<file path="src/rtl/exu_wb_arbiter_pkg.sv">
// exu_wb_arbiter_pkg: types and helpers shared by the EXU writeback arbiter.
//   wb_req_t   - one writeback result {valid, rd_addr, data, tag}
//   WB_REQ_*   - requester indices (ALU, MUL, DIV, LSU)
//   tag_older  - wrap-aware instr_tag age comparison
package exu_wb_arbiter_pkg;

  localparam int unsigned WB_XLEN    = 32;
  localparam int unsigned WB_TAG_W   = 8;
  localparam int unsigned WB_NUM_REQ = 4;

  localparam int unsigned WB_REQ_ALU = 0;
  localparam int unsigned WB_REQ_MUL = 1;
  localparam int unsigned WB_REQ_DIV = 2;
  localparam int unsigned WB_REQ_LSU = 3;

  typedef struct packed {
    logic                valid;
    logic [4:0]          rd_addr;
    logic [WB_XLEN-1:0]  data;
    logic [WB_TAG_W-1:0] tag;
  } wb_req_t;

  // a is older than b when (a - b) mod 2^TAG_W has its MSB set
  function automatic logic tag_older(input logic [WB_TAG_W-1:0] a,
                                     input logic [WB_TAG_W-1:0] b);
    logic [WB_TAG_W-1:0] diff;
    diff = a - b;
    return diff[WB_TAG_W-1];
  endfunction

endpackage

</file>
<file path="src/rtl/exu_wb_arbiter_skid_buf.sv">
// wb_skid_buf: one-entry holding buffer for a writeback source that lost
// arbitration.
//   clk, rstn  - clock, asynchronous active-low reset
//   capture_i  - load entry_i (entry_i.valid is expected high)
//   clear_i    - drop the held entry (it was granted)
//   entry_i    - result to hold
//   entry_o    - held result, entry_o.valid is the occupancy flag
//   valid_o    - occupancy
//   ready_o    - source may present a new result (~valid)
module wb_skid_buf
  import exu_wb_arbiter_pkg::*;
(
  input  logic    clk,
  input  logic    rstn,
  input  logic    capture_i,
  input  logic    clear_i,
  input  wb_req_t entry_i,
  output wb_req_t entry_o,
  output logic    valid_o,
  output logic    ready_o
);

  wb_req_t entry_q;

  always_ff @(posedge clk or negedge rstn) begin
    if (!rstn) begin
      entry_q <= '0;
    end else if (capture_i) begin
      entry_q <= entry_i;
    end else if (clear_i) begin
      entry_q.valid <= 1'b0;
    end
  end

  assign entry_o = entry_q;
  assign valid_o = entry_q.valid;
  assign ready_o = ~entry_q.valid;

endmodule

</file>
<file path="src/rtl/exu_wb_arbiter.sv">
// exu_wb_arbiter: shares the single EXU writeback port between ALU, MUL,
// DIV and LSU. Each source owns a one-entry holding buffer so results that
// lose arbitration are retained; one result retires per cycle.
//   clk, rstn          - clock, asynchronous active-low reset
//   req_valid          - per-source result valid            [NUM_REQ]
//   req_rd_addr        - per-source destination register    [NUM_REQ x 5]
//   req_data           - per-source result                  [NUM_REQ x XLEN]
//   req_tag            - per-source instr_tag               [NUM_REQ x TAG_W]
//   req_ready          - source may present a new result (~buf_valid)
//   exu_wb_rd_wr_en    - registered write enable
//   exu_wb_rd_addr     - registered destination register
//   exu_wb_data        - registered writeback data
//   exu_wb_instr_tag   - registered tag of the retired result
//   wb_arb_busy        - any holding buffer occupied (IDU1 stall term)
// Build option: WB_ARB_RR_EN selects round-robin priority; without it the
// highest index wins (LSU > DIV > MUL > ALU) and no pointer is built.
module exu_wb_arbiter
  import exu_wb_arbiter_pkg::*;
#(
  parameter int unsigned XLEN    = WB_XLEN,
  parameter int unsigned NUM_REQ = WB_NUM_REQ,
  parameter int unsigned TAG_W   = WB_TAG_W
) (
  input  logic                     clk,
  input  logic                     rstn,
  input  logic [NUM_REQ-1:0]       req_valid,
  input  logic [NUM_REQ*5-1:0]     req_rd_addr,
  input  logic [NUM_REQ*XLEN-1:0]  req_data,
  input  logic [NUM_REQ*TAG_W-1:0] req_tag,
  output logic [NUM_REQ-1:0]       req_ready,
  output logic                     exu_wb_rd_wr_en,
  output logic [4:0]               exu_wb_rd_addr,
  output logic [XLEN-1:0]          exu_wb_data,
  output logic [TAG_W-1:0]         exu_wb_instr_tag,
  output logic                     wb_arb_busy
);

  localparam int unsigned IDX_W = (NUM_REQ > 1) ? $clog2(NUM_REQ) : 1;

  wb_req_t              live  [NUM_REQ];
  wb_req_t              buf_q [NUM_REQ];
  wb_req_t              eff   [NUM_REQ];
  logic [NUM_REQ-1:0]   buf_valid;
  logic [NUM_REQ-1:0]   cand;
  logic [NUM_REQ-1:0]   elig;
  logic [NUM_REQ-1:0]   gnt;
  logic [NUM_REQ-1:0]   capture;
  logic [NUM_REQ-1:0]   clear;
  logic                 gnt_any;
  logic [IDX_W-1:0]     gnt_idx;

  logic                 wr_en_q;
  logic [4:0]           rd_q;
  logic [XLEN-1:0]      data_q;
  logic [TAG_W-1:0]     tag_q;

  // Effective request per source: the held entry if any, otherwise the live
  // input (only accepted while ready, i.e. while the buffer is empty).
  always_comb begin
    for (int unsigned i = 0; i < NUM_REQ; i++) begin
      live[i].valid   = req_valid[i] & ~buf_valid[i];
      live[i].rd_addr = req_rd_addr[i*5 +: 5];
      live[i].data    = req_data[i*XLEN +: XLEN];
      live[i].tag     = req_tag[i*TAG_W +: TAG_W];
      eff[i]          = buf_valid[i] ? buf_q[i] : live[i];
      // x0 results are consumed on the spot and never compete
      cand[i]         = eff[i].valid & (|eff[i].rd_addr);
    end
  end

  // Same-register age override: an entry is masked while any other candidate
  // targeting the same register carries an older tag.
  always_comb begin
    for (int unsigned i = 0; i < NUM_REQ; i++) begin
      elig[i] = cand[i];
      for (int unsigned j = 0; j < NUM_REQ; j++) begin
        if (j != i && cand[j] && eff[j].rd_addr == eff[i].rd_addr &&
            tag_older(eff[j].tag, eff[i].tag)) begin
          elig[i] = 1'b0;
        end
      end
    end
  end

`ifdef WB_ARB_RR_EN
  logic [IDX_W-1:0] ptr_q;
  logic [IDX_W-1:0] ptr_d;

  always_comb begin
    int unsigned idx;
    idx     = 0;
    gnt_any = 1'b0;
    gnt_idx = '0;
    for (int unsigned k = 0; k < NUM_REQ; k++) begin
      idx = (int'(ptr_q) + k) % NUM_REQ;
      if (!gnt_any && elig[idx]) begin
        gnt_any = 1'b1;
        gnt_idx = IDX_W'(idx);
      end
    end
    ptr_d = ptr_q;
    if (gnt_any) begin
      ptr_d = (gnt_idx == IDX_W'(NUM_REQ - 1)) ? '0 : gnt_idx + 1'b1;
    end
  end

  always_ff @(posedge clk or negedge rstn) begin
    if (!rstn) begin
      ptr_q <= '0;
    end else begin
      ptr_q <= ptr_d;
    end
  end
`else
  // Ascending scan: a later (higher) index overrides, so the highest wins.
  always_comb begin
    gnt_any = 1'b0;
    gnt_idx = '0;
    for (int unsigned i = 0; i < NUM_REQ; i++) begin
      if (elig[i]) begin
        gnt_any = 1'b1;
        gnt_idx = IDX_W'(i);
      end
    end
  end
`endif

  // Ungranted live non-x0 results are captured; granted held results clear.
  always_comb begin
    for (int unsigned i = 0; i < NUM_REQ; i++) begin
      gnt[i]     = gnt_any && (gnt_idx == IDX_W'(i));
      capture[i] = live[i].valid & (|live[i].rd_addr) & ~gnt[i];
      clear[i]   = buf_valid[i] & gnt[i];
    end
  end

  for (genvar g = 0; g < NUM_REQ; g++) begin : g_buf
    wb_skid_buf u_buf (
      .clk       (clk),
      .rstn      (rstn),
      .capture_i (capture[g]),
      .clear_i   (clear[g]),
      .entry_i   (live[g]),
      .entry_o   (buf_q[g]),
      .valid_o   (buf_valid[g]),
      .ready_o   (req_ready[g])
    );
  end

  // Payload registers hold their last value while no write is granted.
  always_ff @(posedge clk or negedge rstn) begin
    if (!rstn) begin
      wr_en_q <= 1'b0;
      rd_q    <= '0;
      data_q  <= '0;
      tag_q   <= '0;
    end else begin
      wr_en_q <= gnt_any;
      if (gnt_any) begin
        rd_q   <= eff[gnt_idx].rd_addr;
        data_q <= eff[gnt_idx].data;
        tag_q  <= eff[gnt_idx].tag;
      end
    end
  end

  assign exu_wb_rd_wr_en  = wr_en_q;
  assign exu_wb_rd_addr   = rd_q;
  assign exu_wb_data      = data_q;
  assign exu_wb_instr_tag = tag_q;
  assign wb_arb_busy      = |buf_valid;

endmodule
</file>
<file path="config.mk">
export PLATFORM = ihp-sg13g2
export DESIGN_NAME = exu_wb_arbiter
export DESIGN_NICKNAME = d
export VERILOG_FILES = /design/src/rtl/exu_wb_arbiter_pkg.sv /design/src/rtl/exu_wb_arbiter_skid_buf.sv /design/src/rtl/exu_wb_arbiter.sv
export SDC_FILE = /design/constraint.sdc
export NUM_CORES = 1
export LEC_CHECK = 0
export BUFFER_PORTS_ARGS = -buffer_cell sg13g2_buf_2
export CAP_MARGIN = 30
export CORE_ASPECT_RATIO = 1.5
export CORE_MARGIN = 20
export CORE_UTILIZATION = 46
export DETAILED_ROUTE_END_ITERATION = 7
export PLACE_DENSITY_LB_ADDON = 0.1
export SLEW_MARGIN = 15
export SYNTH_ARGS = -nofsm -noshare
export SYNTH_HDL_FRONTEND = slang
export SYNTH_SLANG_ARGS = --single-unit
</file>
<file path="constraint.sdc">
create_clock -name clk -period 3.53 [get_ports clk]
set_clock_uncertainty 0.2 [all_clocks]
set_input_delay 0.706 -clock clk [delete_from_list [all_inputs] [get_ports clk]]
set_output_delay 0.706 -clock clk [all_outputs]
set_load 0.1 [all_outputs]
</file>
# ---- After elaboration in Yosys (flattened, before gate mapping)
# Cells that the tools add are included.
# Widths: inputs -> output; s select.
dict set report totals {
  out_inout_bits 51
  in_bits 186
  wordCells 153
  reg_bits 230
}
dict set report classes {
  addsub 12
  reduce_logical 42
  order_cmp 1
  bitwise_logic 29
  mux 34
  n_eq_ne 15
}
# op count
set op_table {}
lappend op_table {{$mux 46} 4}
lappend op_table {{$sub 8x8->8} 12}
lappend op_table {{$bmux 46 s2} 1}
lappend op_table {{$mux 45} 2}
lappend op_table {{$eq 5x5->1} 12}
lappend op_table {{$reduce_or 5->1} 8}
lappend op_table {{$logic_and 1x1->1} 28}
lappend op_table {{$mux 1} 25}
lappend op_table {{$and 1x1->1} 20}
lappend op_table {{$not 1->1} 8}
lappend op_table {{$reduce_bool 2->1} 4}
lappend op_table {{$eq 2x2->1 const B} 2}
lappend op_table {{$mux 2} 2}
lappend op_table {{$reduce_or 4->1} 1}
lappend op_table {{$ge 3x3->1 const B} 1}
lappend op_table {{$not 2->3} 1}
lappend op_table {{$eq 2x1->1 const B} 1}
lappend op_table {{$logic_not 2->1} 1}

# ---- Depth between registers and ports, before layout
# Gate-level depths: netlist of the first run.
dict set report logic_depth {
  ltp_word 18
  ltp_mapped 18
  mapped_depth_nobuf 11
}

# ---- Modules after synthesis
# Synthesis of the first run repeated with hierarchy kept, for this count alone.
dict set report unflattened {
  hier_cells 1499
  hier_area_um2 27580.7
}
# module n_inst cells_each area_per_inst_um2
set by_module_without_submodules {}
lappend by_module_without_submodules {exu_wb_arbiter 1 1095 14284.8}
lappend by_module_without_submodules {wb_skid_buf 4 101 3324.0}

# ---- Worst setup path before layout of the first run
# OpenSTA, ideal clock, no wires.
dict set report synth_path {
  path_type {input port to flip-flop}
  startpoint {input port req_tag[16]}
  endpoint {register g_buf[0].u_buf.entry_q, in the netlist g_buf[0].u_buf.entry_o[44]}
  t_arrival_ns 2.416
  setup_ns 0.122
  stages 16
  n_path_buf 5
  setup_slack_ns 0.792
  t_required_ns 3.208
  path_cell_list {mux2_1 buf_2 nor2b_1 o21ai_1 or2_1 a221oi_1 xor2_1 nand4_1 nand4_1 buf_4 o21ai_1 buf_8 o21ai_1 buf_8 buf_16 mux2_1}
}
dict set report synth_via {
  elab_chain_len 12
}
# element line
set synth_lines {}
lappend synth_lines {{start: declaration} exu_wb_arbiter.sv:29} ;# input logic [NUM_REQ*TAG_W-1:0] req_tag,
lappend synth_lines {{$mux 46 (*)} exu_wb_arbiter.sv:65} ;# eff[i] = buf_valid[i] ? buf_q[i] : live[i];
lappend synth_lines {{$sub 8x8->8} exu_wb_arbiter_pkg.sv:27} ;# diff = a - b;
lappend synth_lines {{$logic_and 1x1->1} exu_wb_arbiter.sv:77} ;# if (j != i && cand[j] && eff[j].rd_addr == eff[i].rd_addr &&
lappend synth_lines {{$mux 1 (2 in a row)} exu_wb_arbiter.sv:77}
lappend synth_lines {{$mux 1 (on tied branches)} {exu_wb_arbiter.sv:120, exu_wb_arbiter.sv:77}}
lappend synth_lines {{$mux 1 or $mux 2 (tied branches) (2 in a row)} exu_wb_arbiter.sv:120} ;# if (elig[i]) begin
lappend synth_lines {{$mux 1 or $logic_not 2->1 (tied branches)} {exu_wb_arbiter.sv:120, exu_wb_arbiter.sv:131}}
lappend synth_lines {{$logic_and 1x1->1 (*)} exu_wb_arbiter.sv:131} ;# gnt[i] = gnt_any && (gnt_idx == IDX_W'(i));
lappend synth_lines {{$not 1->1 (*)} exu_wb_arbiter.sv:132} ;# capture[i] = live[i].valid & (|live[i].rd_addr) & ~gnt[i];
lappend synth_lines {{$and 1x1->1 (*)} exu_wb_arbiter.sv:132}
lappend synth_lines {{end signal: assignment} exu_wb_arbiter_skid_buf.sv:29} ;# entry_q <= entry_i;
lappend synth_lines {{end: declaration} exu_wb_arbiter_skid_buf.sv:23} ;# wb_req_t entry_q;
# Mark *: on every way between the ends. The rest lies on a longest branch, timed or not.
# A chain may end at the register's enable or synchronous reset.

# ---- Worst setup path in the final report of the first run
dict set report layout_path {
  startpoint {register g_buf[0].u_buf.entry_q, in the netlist g_buf[0].u_buf.valid_o}
  endpoint {register tag_q[6] (netlist: exu_wb_instr_tag[6])}
}
dict set report layout_via {
  elab_chain_len 16
}
# element line
set layout_lines {}
lappend layout_lines {{$not 1->1} exu_wb_arbiter.sv:61} ;# live[i].valid = req_valid[i] & ~buf_valid[i];
lappend layout_lines {{$and 1x1->1} exu_wb_arbiter.sv:61}
lappend layout_lines {{$mux 46 (*)} exu_wb_arbiter.sv:65}
lappend layout_lines {{branches (longest 13 deep; another with $sub 8x8->8)} --}
lappend layout_lines {{end signal: assignment} exu_wb_arbiter.sv:162} ;# tag_q <= eff[gnt_idx].tag;
lappend layout_lines {{end: declaration} exu_wb_arbiter.sv:55} ;# logic [TAG_W-1:0] tag_q;
# Mark *: on every way between the ends. The select of a mux whose other input is x is not followed.

==> results_dict.tcl, run 1 <==
set metrics [dict create \
    period_share_pct 93.3 \
    ioPinCount 237 \
    reg2reg_to "exu_wb_instr_tag[6]" \
    critPathArrivalTime_ns 3.24 \
    ys_warn_count 1 \
    drt-total-wl_mm 66.5 \
    worstSkewPairLatency_ns 0.26 \
    htreeDepth 3 \
    drv_fanout 0 \
    max_freq_mhz 304 \
    avgRoutedWirePerCell_um 37.3 \
    crit_required_ns 3.47 \
    p_seq_share_pct 36.5 \
    hp-class "flop to flop" \
    regArea_um2 11300 \
    area_delta_synth_final_pct 12.8 \
    switching_share_pct 36.5 \
    hold_buffers 0 \
    report.final.hold_viol_count 0 \
    antenna_found_initial 0 \
    r2r-start "g_buf[0].u_buf.valid_o" \
    dieArea_um2 78800 \
    cts_tree "built" \
    drive_gt1_share_pct 18.0 \
    r2r_slack_ns 0.24 \
    power_frac_clock_pct 15.8 \
    worst_pin_slew_ns 0.371 \
    ys_types 38 \
    dpl_cell_area_um2 28000 \
    critPathLaunchType "flop" \
    end_kind "flop" \
    drt_iter0_drc 916 \
    setup_viol 0 \
    grt_pass1_wl_mm 95.8 \
    hold_start "exu_wb_data[1]" \
    synth_area_leaders "dfrbpq_1 (43%), mux2_1 (20%), o21ai_1 (3.4%)" \
    postCtsSetupRepairBufs 0 \
    nFillCells 3244 \
    ys.flop_type "dfrbpq_1" \
    taps 0 \
    rsz0062_at_grt "false" \
    power.share.combinational_pct 47.7 \
    start_util_pct 46.6 \
    ant_nets 0 \
    final_core_util_pct 52.5 \
    ys_ff_latch 230 \
    cts_made_buffers 38 \
    place.gp.congestion 0.567 \
    synth_cells 1465 \
    synth_seq_area_share_pct 42.6 \
    slew_headroom_pct 85.2 \
    diodes 0 \
    yosysTopAreaCellShare_pct 42.6 \
    die_x_um 236 \
    io_buffers 236 \
    dp_hpwl_mm 55.0 \
    cap_violations 0 \
    clk_pin_slew_ns 0.02 \
    cts.sinks 230 \
    irDropWorstVdd_uv 10600 \
    synth_area_um2 26500 \
    crit_end "exu_wb_instr_tag[6]" \
    p_int_mw 10.2 \
    critical_path_class "flop to flop" \
    powerDensity_nw_per_um2 537 \
    core_area_um2 56900 \
    metal3WireLength_mm 26.0 \
    r2r_cells 16 \
    post_cts_resized 0 \
    dr_wl_metal4_mm 4.01 \
    root_buffer "buf_16" \
    worst-path-max-fanout 8 \
    fin_crit_ns 3.29 \
    wl_metal2_mm 36.5 \
    grt_max_degree 9 \
    drv_slew 0 \
    first_pass_iters 5 \
    power_leakage_nw 1870 \
    via_count 12200 \
    status "finished clean" \
    clock_path_buffers 3 \
    track_usage_pct 10.9 \
    setup_tns_ns 0 \
    die_y_um 334 \
    p_sw_mw 5.85 \
    syn_area_per_cell_um2 18.1 \
    startpoint "g_buf[0].u_buf.valid_o" \
    drcViolationCount 0 \
    row_count 77 \
    viasPerCell 6.84 \
    layout.nets 1968 \
    multi_input_area_um2 13000 \
    synth_nets 1651 \
    globalRoute.totalOverflow 0 \
    grt_pass1_vias 12400 \
    synth.largest_area_cell "dfrbpq_1" \
    finish.instance_area_um2 29900 \
]
cells in the final DEF (no fill, tap or decap), drive strengths merged:
cell type,n
nor4,33
and3,3
and4,4
nor3,48
xnor2,30
nand2b,91
xor2,23
o21ai,100
nand2,67
mux2,300
nand4,28
nand3b,5
or4,9
inv,16
nand3,24
nor2,91
or3,4
a21oi,39
dfrbpq,230
and2,23
a221oi,29
nor2b,47
a21o,24
buf,470
or2,3
a22oi,43
critical path, stage by stage (launching register included):
cell,delay [ns]
dfrbpq_1,0.28
buf_2,0.19
buf_1,0.15
mux2_1,0.29
buf_1,0.14
nor2b_1,0.10
nor2_1,0.08
o21ai_1,0.08
a221oi_1,0.22
mux2_1,0.19
and4_1,0.19
buf_1,0.17
buf_1,0.19
buf_1,0.22
a22oi_1,0.14
a221oi_1,0.23
a21o_1,0.12
cell usage after synthesis, drive strengths merged (24+ instances only):
library cell	number
a21o	24
a21oi	39
a221oi	29
a22oi	43
buf	152
dfrbpq	230
mux2	300
nand2	67
nand2b	91
nand3	24
nand4	28
nor2	91
nor2b	47
nor3	48
nor4	33
o21ai	100
xnor2	30
routing by layer:
layer / up-vias / GRT usage [%] / share of wire, %
Metal5: - / 0 / 0.018
Metal4: 4 / 0.879 / 6.0
Metal3: 408 / 15.0 / 39
Metal2: 5786 / 29.3 / 55
Metal1: 6006 / - / -
through the flow:
step                      power (mW)  setup slack (ns)  cells  hold WS [ns]
after floorplan                 11.9             0.792   1465        0.0967
after global placement          13.4             0.213   1742        0.0961
after detailed placement        13.5             0.169   1742        0.0984
after CTS                       16.1             0.247   1784         0.106
after global routing            16.9            0.0410   1784         0.118
final                           16.0             0.235   1784         0.100
layout make-up:
cell class	count	area share (%)
clock buffer	41	6.22
clock inverter	1	0.0243
inverter	15	0.310
multi-input combinational	1068	43.6
sequential	230	37.7
timing repair buffer	429	12.1
power groups by stage:
stage	Clock, mW	Sequential [mW]	Combinational, mW
6_report	2.53	5.86	7.65
5_1_grt	2.64	5.96	8.26
4_1_cts	2.55	5.87	7.65
3_5_place_dp	0	5.88	7.62
3_3_place_gp	0	5.86	7.55
2_1_floorplan	0	6.57	5.35
flip-flops by register name, summed over array words and instances, names as in the netlist:
register	cells
exu_wb_rd_wr_en	1
exu_wb_rd_addr	5
g_buf.u_buf.entry_o	180
exu_wb_data	32
g_buf.u_buf.valid_o	4
exu_wb_instr_tag	8
worst min path at each step:
stage                                             to  slack, ns  cells after the start
after floorplan           g_buf[1].u_buf.entry_o[10]        0.1                      1
after global placement                exu_wb_data[1]        0.1                      2
after detailed placement              exu_wb_data[1]        0.1                      2
after CTS                             exu_wb_data[1]       0.11                      2
after global routing      g_buf[1].u_buf.entry_o[24]       0.12                      1
final                                 exu_wb_data[1]       0.10                      2
kinds of logic after synthesis:
logic type / after synthesis / synth area share (%)
flip-flops: 230 / 42.6
multiplexers: 300 / 20.6
XOR/XNOR: 53 / 2.91
buffers and inverters: 167 / 8.22
AND/OR/NAND/NOR: 480 / 16.4
AO/OA/AOI/OAI: 235 / 9.35
Power figures use the tool's default switching activity.
==> run 2: changes to the inputs <==
--- a/config.mk
+++ b/config.mk
@@ -9,10 +9,11 @@
 export CAP_MARGIN = 30
 export CORE_ASPECT_RATIO = 1.5
 export CORE_MARGIN = 20
-export CORE_UTILIZATION = 46
+export CORE_UTILIZATION = 35
 export DETAILED_ROUTE_END_ITERATION = 7
 export PLACE_DENSITY_LB_ADDON = 0.1
 export SLEW_MARGIN = 15
 export SYNTH_ARGS = -nofsm -noshare
 export SYNTH_HDL_FRONTEND = slang
+export SYNTH_HIERARCHICAL = 1
 export SYNTH_SLANG_ARGS = --single-unit
==> run 2 against run 1 <==
Effect of this change: sequential cell count unchanged; non-clock buffer count increased by 48; clock-buffer cell count unchanged; first-iteration DRC count decreased by 14%; combinational power decreased by 16%; maximum frequency increased by 0.40%; register-to-register slack about the same; critical path depth increased by 1; worst hold slack about the same; sequential share of layout area decreased by 1.5 points; setup slack improved by 0.013 ns.
==> results_dict.tcl, run 2 <==
set metrics [dict create \
    status "finished clean" \
    period_share_pct 93.0 \
    setup_tns_ns 0 \
    first_pass_iters 5 \
    cap_violations 0 \
    synth_area_um2 27600 \
    worst_pin_slew_ns 0.328 \
    globalRoute.totalOverflow 0 \
    die_y_um 384 \
    hold_buffers 0 \
    critPathLaunchType "flop" \
    ioPinCount 237 \
    yosysTopAreaCellShare_pct 40.9 \
    dieArea_um2 103000 \
    core_area_um2 77900 \
    synth_nets 1685 \
    largest_reg_flops 180 \
    viasPerCell 6.79 \
    rsz0062_at_grt "false" \
    crit_end "exu_wb_data[14]" \
    report.final.hold_viol_count 0 \
    drt-total-wl_mm 76.1 \
    pre_cts_ws_ns 0.0283 \
    cts.sinks 230 \
    power_frac_clock_pct 17.3 \
    drv_slew 0 \
    drive_gt1_share_pct 19.3 \
    crit_required_ns 3.46 \
    switching_share_pct 35.0 \
    max_freq_mhz 305 \
    metal3_usage_pct 14.2 \
    track_usage_pct 9.53 \
    cts_tree "built" \
    ys_types 35 \
    cts_made_buffers 38 \
    htreeDepth 3 \
    diodes 0 \
    io_buffers 236 \
    clock_path_buffers 3 \
    hp-class "flop to flop" \
    setup_viol 0 \
    startpoint "g_buf[2].u_buf/valid_o" \
    drcViolationCount 0 \
    start_util_pct 35.4 \
    crit_path_max_incr_delay_ns 0.25 \
    die_x_um 269 \
    hold_ws_ns 0.0996 \
    grt_pass1_wl_mm 109 \
    grt_max_degree 9 \
    final_cell_mix "mux2_1 (303), buf_2 (265), dfrbpq_1 (230)" \
    ys.flop_type "dfrbpq_1" \
    ys_ff_latch 230 \
    ys_warn_count 7 \
    nFillCells 4857 \
    critical_path_class "flop to flop" \
    worst-path-max-fanout 8 \
    power.share.combinational_pct 43.4 \
    worstSkewPairLatency_ns 0.27 \
    p_seq_share_pct 39.3 \
    drv_fanout 0 \
    synthTopCellsByCount "mux2_1 (303), dfrbpq_1 (230), a22oi_1 (96), o21ai_1 (85), nor2b_1 (80)" \
    r2r_slack_ns 0.25 \
    drt_iter0_drc 792 \
    p_sw_mw 5.19 \
    row_count 90 \
    end_kind "flop" \
    layout.nets 2043 \
    clk_pin_slew_ns 0.02 \
    use_metal4_pct 0.157 \
    cp_slowest_cell "mux2_1" \
    syn_area_per_cell_um2 18.4 \
    grt-busiest-layer "Metal2" \
    cp_cell_sequence "buf_2 -> buf_2 -> mux2_1 -> buf_1 -> xor2_1 -> nor4_2 -> and4_1 -> or3_1 -> xor2_1 -> a221oi_1 -> buf_2 -> a221oi_1 -> buf_1 -> buf_1 -> buf_1 -> a22oi_1 -> a22oi_1" \
    avgRoutedWirePerCell_um 40.9 \
    slew_headroom_pct 86.9 \
    critPathArrivalTime_ns 3.22 \
    grt_pass1_vias 13200 \
    dp_hpwl_mm 63.3 \
    final_core_util_pct 40.0 \
    critPathMostFrequentCell "buf_1" \
    root_buffer "buf_16" \
    area_delta_synth_final_pct 12.9 \
    antenna_found_initial 0 \
    synth_seq_area_share_pct 40.9 \
    power_leakage_nw 3110 \
    irDropWorstVdd_uv 8210 \
    r2r-start "g_buf[2].u_buf/valid_o" \
    mostFrequentLayoutCell "mux2_1" \
    grt_use_metal2_pct 24.8 \
    p_int_mw 9.64 \
    synth_area_leaders "dfrbpq_1 (41%), mux2_1 (20%), a22oi_1 (3.8%)" \
    ant_nets 0 \
    synth_most_common_cell "mux2_1" \
    r2r_cells 17 \
    taps 0 \
    place.gp.congestion 0.562 \
    synth.largest_area_cell "dfrbpq_1" \
    via_count 12600 \
    fin_ws_ns 0.248 \
    fin_crit_ns 3.28 \
    powerDensity_nw_per_um2 476 \
    reg2reg_to "exu_wb_data[14]" \
    synth_cells 1499 \
]
## run 2: changes by cell type after synthesis, moves of 35 or more
cell      delta
inv_1       +45
nor2_1      -61
nand2b_1    -42
a221oi_1    +39
a22oi_1     +53
nor2b_1     +35
## run 2: worst min-delay path by stage
| stage | depth (start not counted) | to | start |
|---|---|---|---|
| final | 2 | exu_wb_data[3] | exu_wb_data[3] |
| after detailed placement | 2 | exu_wb_instr_tag[2] | exu_wb_instr_tag[2] |
| after global routing | 2 | exu_wb_instr_tag[2] | exu_wb_instr_tag[2] |
| after CTS | 2 | exu_wb_instr_tag[2] | exu_wb_instr_tag[2] |
| after global placement | 2 | exu_wb_data[22] | exu_wb_data[22] |
| after floorplan | 1 | g_buf[0].u_buf/entry_o[31] | g_buf[0].u_buf/entry_o[31] |
## run 2: cell families (layout without fill, tap and decap cells)
| kind of cell | after synthesis | after routing | synth area share (%) |
|---|---|---|---|
| buf+inv | 215 | 575 | 9.44 |
| xor+xnor | 58 | 58 | 3.05 |
| simple gates | 315 | 315 | 10.8 |
| mux | 329 | 329 | 21.8 |
| compound gates | 352 | 352 | 14.1 |
| flops | 230 | 230 | 40.9 |
## run 2: repair_timing
item | in CTS | in global routing
gates resized for setup | 0 | 0
hold endpoints to repair | 0 | 0
setup endpoints to repair | 0 | 40
setup buffers | 0 | 2
## run 2: worst max-delay path, delay by kind of cell, from the launching register on
kind	cells	cell delay [ns]
buffers and inverters	7	1.17
AND/OR/NAND/NOR	3	0.56
XOR/XNOR	2	0.24
flip-flops	1	0.24
AO/OA/AOI/OAI	4	0.47
multiplexers	1	0.25
## run 2: layer usage
metal,wire length [um],part of all wire (%)
Metal5,1,0.0013
Metal4,2350,3.1
Metal3,32100,42
Metal2,41600,55
## run 2: cell type report
| type | count | area, um2 | area share [%] |
|---|---|---|---|
| Clock inverter | 1 | 7.26 | 0.0233 |
| Clock buffer | 41 | 1860 | 5.97 |
| Inverter | 56 | 305 | 0.979 |
| Timing Repair Buffer | 477 | 3990 | 12.8 |
| Sequential cell | 230 | 11300 | 36.2 |
| Multi-Input combinational cell | 1054 | 13700 | 44.0 |
## run 2: power by group through the flow
stage	logic, mW	registers, mW	clock network (mW)
after CTS	6.48	5.85	2.59
after global routing	6.97	5.95	2.68
final	6.44	5.84	2.56
after floorplan	4.34	6.57	0
after detailed placement	6.46	5.86	0
after global placement	6.42	5.86	0
## run 2: metrics by stage
stage          power (mW)  area [um2]  cells
2_1_floorplan        10.9       27600   1499
3_3_place_gp         12.3       29300   1815
3_5_place_dp         12.3       29300   1815
4_1_cts              14.9       31100   1857
5_1_grt              15.6       31100   1859
6_report             14.8       31100   1859
==> run 3: changes to the inputs <==
--- a/config.mk
+++ b/config.mk
@@ -5,9 +5,9 @@
 export SDC_FILE = /design/constraint.sdc
 export NUM_CORES = 1
 export LEC_CHECK = 0
+export ABC_AREA = 1
 export BUFFER_PORTS_ARGS = -buffer_cell sg13g2_buf_2
 export CAP_MARGIN = 30
-export CORE_ASPECT_RATIO = 1.5
 export CORE_MARGIN = 20
 export CORE_UTILIZATION = 35
 export DETAILED_ROUTE_END_ITERATION = 7
==> constraint.sdc (replaced) <==
create_clock -name clk -period 3.53 [get_ports clk]
set_clock_uncertainty 0.2 [all_clocks]
set_input_delay 0.706 -clock clk [delete_from_list [all_inputs] [get_ports clk]]
set_output_delay 0.706 -clock clk [all_outputs]
set_load 0.01 [all_outputs]
==> run 3 against run 2 <==
Effect of this change: wire length shrank 1.6%; die area grew 2.7%; setup slack gained 0.13 ns; first-iteration DRC count shrank 7.4%; maximum frequency grew 4.2%; total power shrank 4.1%.
==> results_dict.tcl, run 3 <==
set metrics [dict create \
    die_x_um 326 \
    crit_required_ns 3.48 \
    multi_input_area_um2 13300 \
    viasPerCell 5.88 \
    cap_violations 0 \
    ioPinCount 237 \
    cts_made_buffers 38 \
    irDropWorstVdd_uv 20300 \
    htreeDepth 3 \
    setup_tns_ns 0 \
    mostFrequentLayoutCell "nand2_1" \
    dp_hpwl_mm 62.0 \
    grt-busiest-layer "Metal2" \
    cp_slowest_cell "o21ai_1" \
    period_share_pct 89.2 \
    layout.nets 2707 \
    fin_crit_ns 3.15 \
    drt-total-wl_mm 74.9 \
    root_buffer "buf_16" \
    synth_cells 2142 \
    cts_tree "built" \
    first_pass_iters 4 \
    hold_start "g_buf[0].u_buf/entry_o[5]" \
    startpoint "req_tag[13]" \
    rsz0062_at_grt "false" \
    place_inst 2481 \
    drv_slew 0 \
    dieArea_um2 106000 \
    use_metal4_pct 0 \
    final_cell_mix "nand2_1 (596), o21ai_1 (294), inv_1 (267)" \
    yosysTopAreaCellShare_pct 39.4 \
    pre_cts_ws_ns 0.0985 \
    power_leakage_nw 3140 \
    cts.sinks 230 \
    synth_seq_area_share_pct 39.4 \
    setup_viol 0 \
    hold_buffers 0 \
    synthTopCellsByCount "nand2_1 (596), o21ai_1 (294), inv_1 (267), dfrbpq_1 (230), nor2_1 (136)" \
    synth_nets 2328 \
    largest_reg_flops 180 \
    r2r-start "g_buf[1].u_buf/valid_o" \
    critPathMostFrequentCell "nand2_1" \
    synth.largest_area_cell "dfrbpq_1" \
    start_util_pct 35.8 \
    metal3_usage_pct 13.6 \
    synth_most_common_cell "nand2_1" \
    io_buffers 236 \
    clk_pin_slew_ns 0.02 \
    clock_path_buffers 3 \
    ys_warn_count 7 \
    synth_area_um2 28600 \
    grt_pass1_wl_mm 110 \
    fin_ws_ns 0.381 \
    avgRoutedWirePerCell_um 29.7 \
    critPathArrivalTime_ns 3.09 \
    drv_fanout 0 \
    diodes 0 \
    grt_pass1_vias 15100 \
    row_count 74 \
    grt_max_degree 9 \
    place.gp.congestion 0.537 \
    max_freq_mhz 318 \
    antenna_found_initial 0 \
    drt_iter0_drc 733 \
    synth_area_leaders "dfrbpq_1 (39%), nand2_1 (15%), o21ai_1 (9.3%)" \
    regArea_um2 11300 \
    ant_nets 0 \
    post_cts_resized 0 \
    path_buf_inv 5 \
    taps 0 \
    ys.flop_type "dfrbpq_1" \
    critPathLaunchType "primary input" \
    report.final.hold_viol_count 0 \
    worst-path-max-fanout 8 \
    worst_pin_slew_ns 0.502 \
    cpLargestDelayFamily "simple AND/OR/NAND/NOR gates" \
    final_cells 2523 \
    nFillCells 5218 \
    postCtsSetupRepairBufs 0 \
    track_usage_pct 9.04 \
    cp_cell_sequence "buf_2 -> inv_1 -> o21ai_1 -> nor2_1 -> nor2_1 -> nand2_1 -> nor2_1 -> nand2_1 -> nand2_1 -> nand2_1 -> nand2_1 -> o21ai_1 -> nor2_2 -> buf_1 -> buf_1 -> buf_1 -> a21oi_1 -> nor2_1 -> nand2_1 -> nand3_1 -> nand2_1" \
    end_kind "flop" \
    slew_headroom_pct 80.0 \
    status "finished clean" \
    ys_types 33 \
    worstSkewPairLatency_ns 0.27 \
    drcViolationCount 0 \
    ys_ff_latch 230 \
    grt_use_metal2_pct 23.6 \
    syn_area_per_cell_um2 13.3 \
    die_y_um 326 \
    crit_path_max_incr_delay_ns 0.29 \
    area_delta_synth_final_pct 11.9 \
    globalRoute.totalOverflow 0 \
    via_count 14800 \
    p_total_mw 14.2 \
    powerDensity_nw_per_um2 445 \
    core_area_um2 79900 \
    drive_gt1_share_pct 13.4 \
    hp-class "flop to flop" \
    critical_path_class "primary input to flop" \
]
==> run 3: cell count changes after synthesis, sizes merged, moves of 21 or more <==
cell / previous run / this run
nand2: 36 / 603
mux2: 329 / 70
inv: 56 / 272
o21ai: 85 / 294
nand3: 4 / 121
nor2: 29 / 140
a22oi: 96 / 9
nand2b: 46 / 123
nor2b: 80 / 10
a221oi: 68 / 2
nor3: 62 / 11
xor2: 36 / 10
buf: 159 / 136
a21o: 24 / 3
==> run 3: tightest hold or removal path, stage by stage, from the launching register on <==
cell and delay, ns:
dfrbpq_1 0.17, inv_1 0.03, o21ai_1 0.05
==> run 3: area by class of cell <==
class                   instances  share of cell area, %
inverters                     272                   4.66
multi-input cells            1504                   41.6
clock buffers                  41                   5.82
clock inverters                 1                 0.0227
repair buffers                475                   12.7
flip-flops and latches        230                   35.2
==> run 3: final timing paths <==
path,end,slack (ns),cells after the start
worst max-delay path,exu_wb_data[8],0.38,21
worst min-delay path,g_buf[0].u_buf/entry_o[5],0.08,2
worst max register to register,exu_wb_data[8],0.48,21
worst min register to register,g_buf[0].u_buf/entry_o[5],0.08,2
max in group asynchronous,g_buf[0].u_buf/entry_o[18],1.71,5
min in group asynchronous,exu_wb_data[6],0.53,1
==> run 3: metrics by stage <==
stage          hold WS [ns]  util [%]  instance area (um2)
2_1_floorplan        0.0670         -                28600
3_3_place_gp         0.0773      37.7                30100
3_5_place_dp         0.0800      37.7                30100
4_1_cts              0.0879      40.0                32000
5_1_grt              0.0989      40.0                32000
6_report             0.0843      40.0                32000
==> run 3: power breakdown <==
| part | total, mW | internal, mW | switching (mW) |
|---|---|---|---|
| Combinational | 5.89 | 2.24 | 3.65 |
| Clock | 2.56 | 1.69 | 0.863 |
| Sequential | 5.78 | 5.33 | 0.449 |
| Total | 14.2 | 9.26 | 4.96 |
==> run 3: kinds of logic after synthesis <==
| kind of cell | synth area share (%) |
|---|---|
| simple gates | 28.6 |
| buf+inv | 14.1 |
| mux | 4.44 |
| flops | 39.4 |
| compound gates | 12.0 |
| xor+xnor | 1.42 |
==> run 3: routing by layer <==
metal | up-vias | wire [um]
Metal5 | - | 14
Metal4 | 4 | 1840
Metal3 | 272 | 31200
Metal2 | 6871 | 41900
Metal1 | 7679 | -
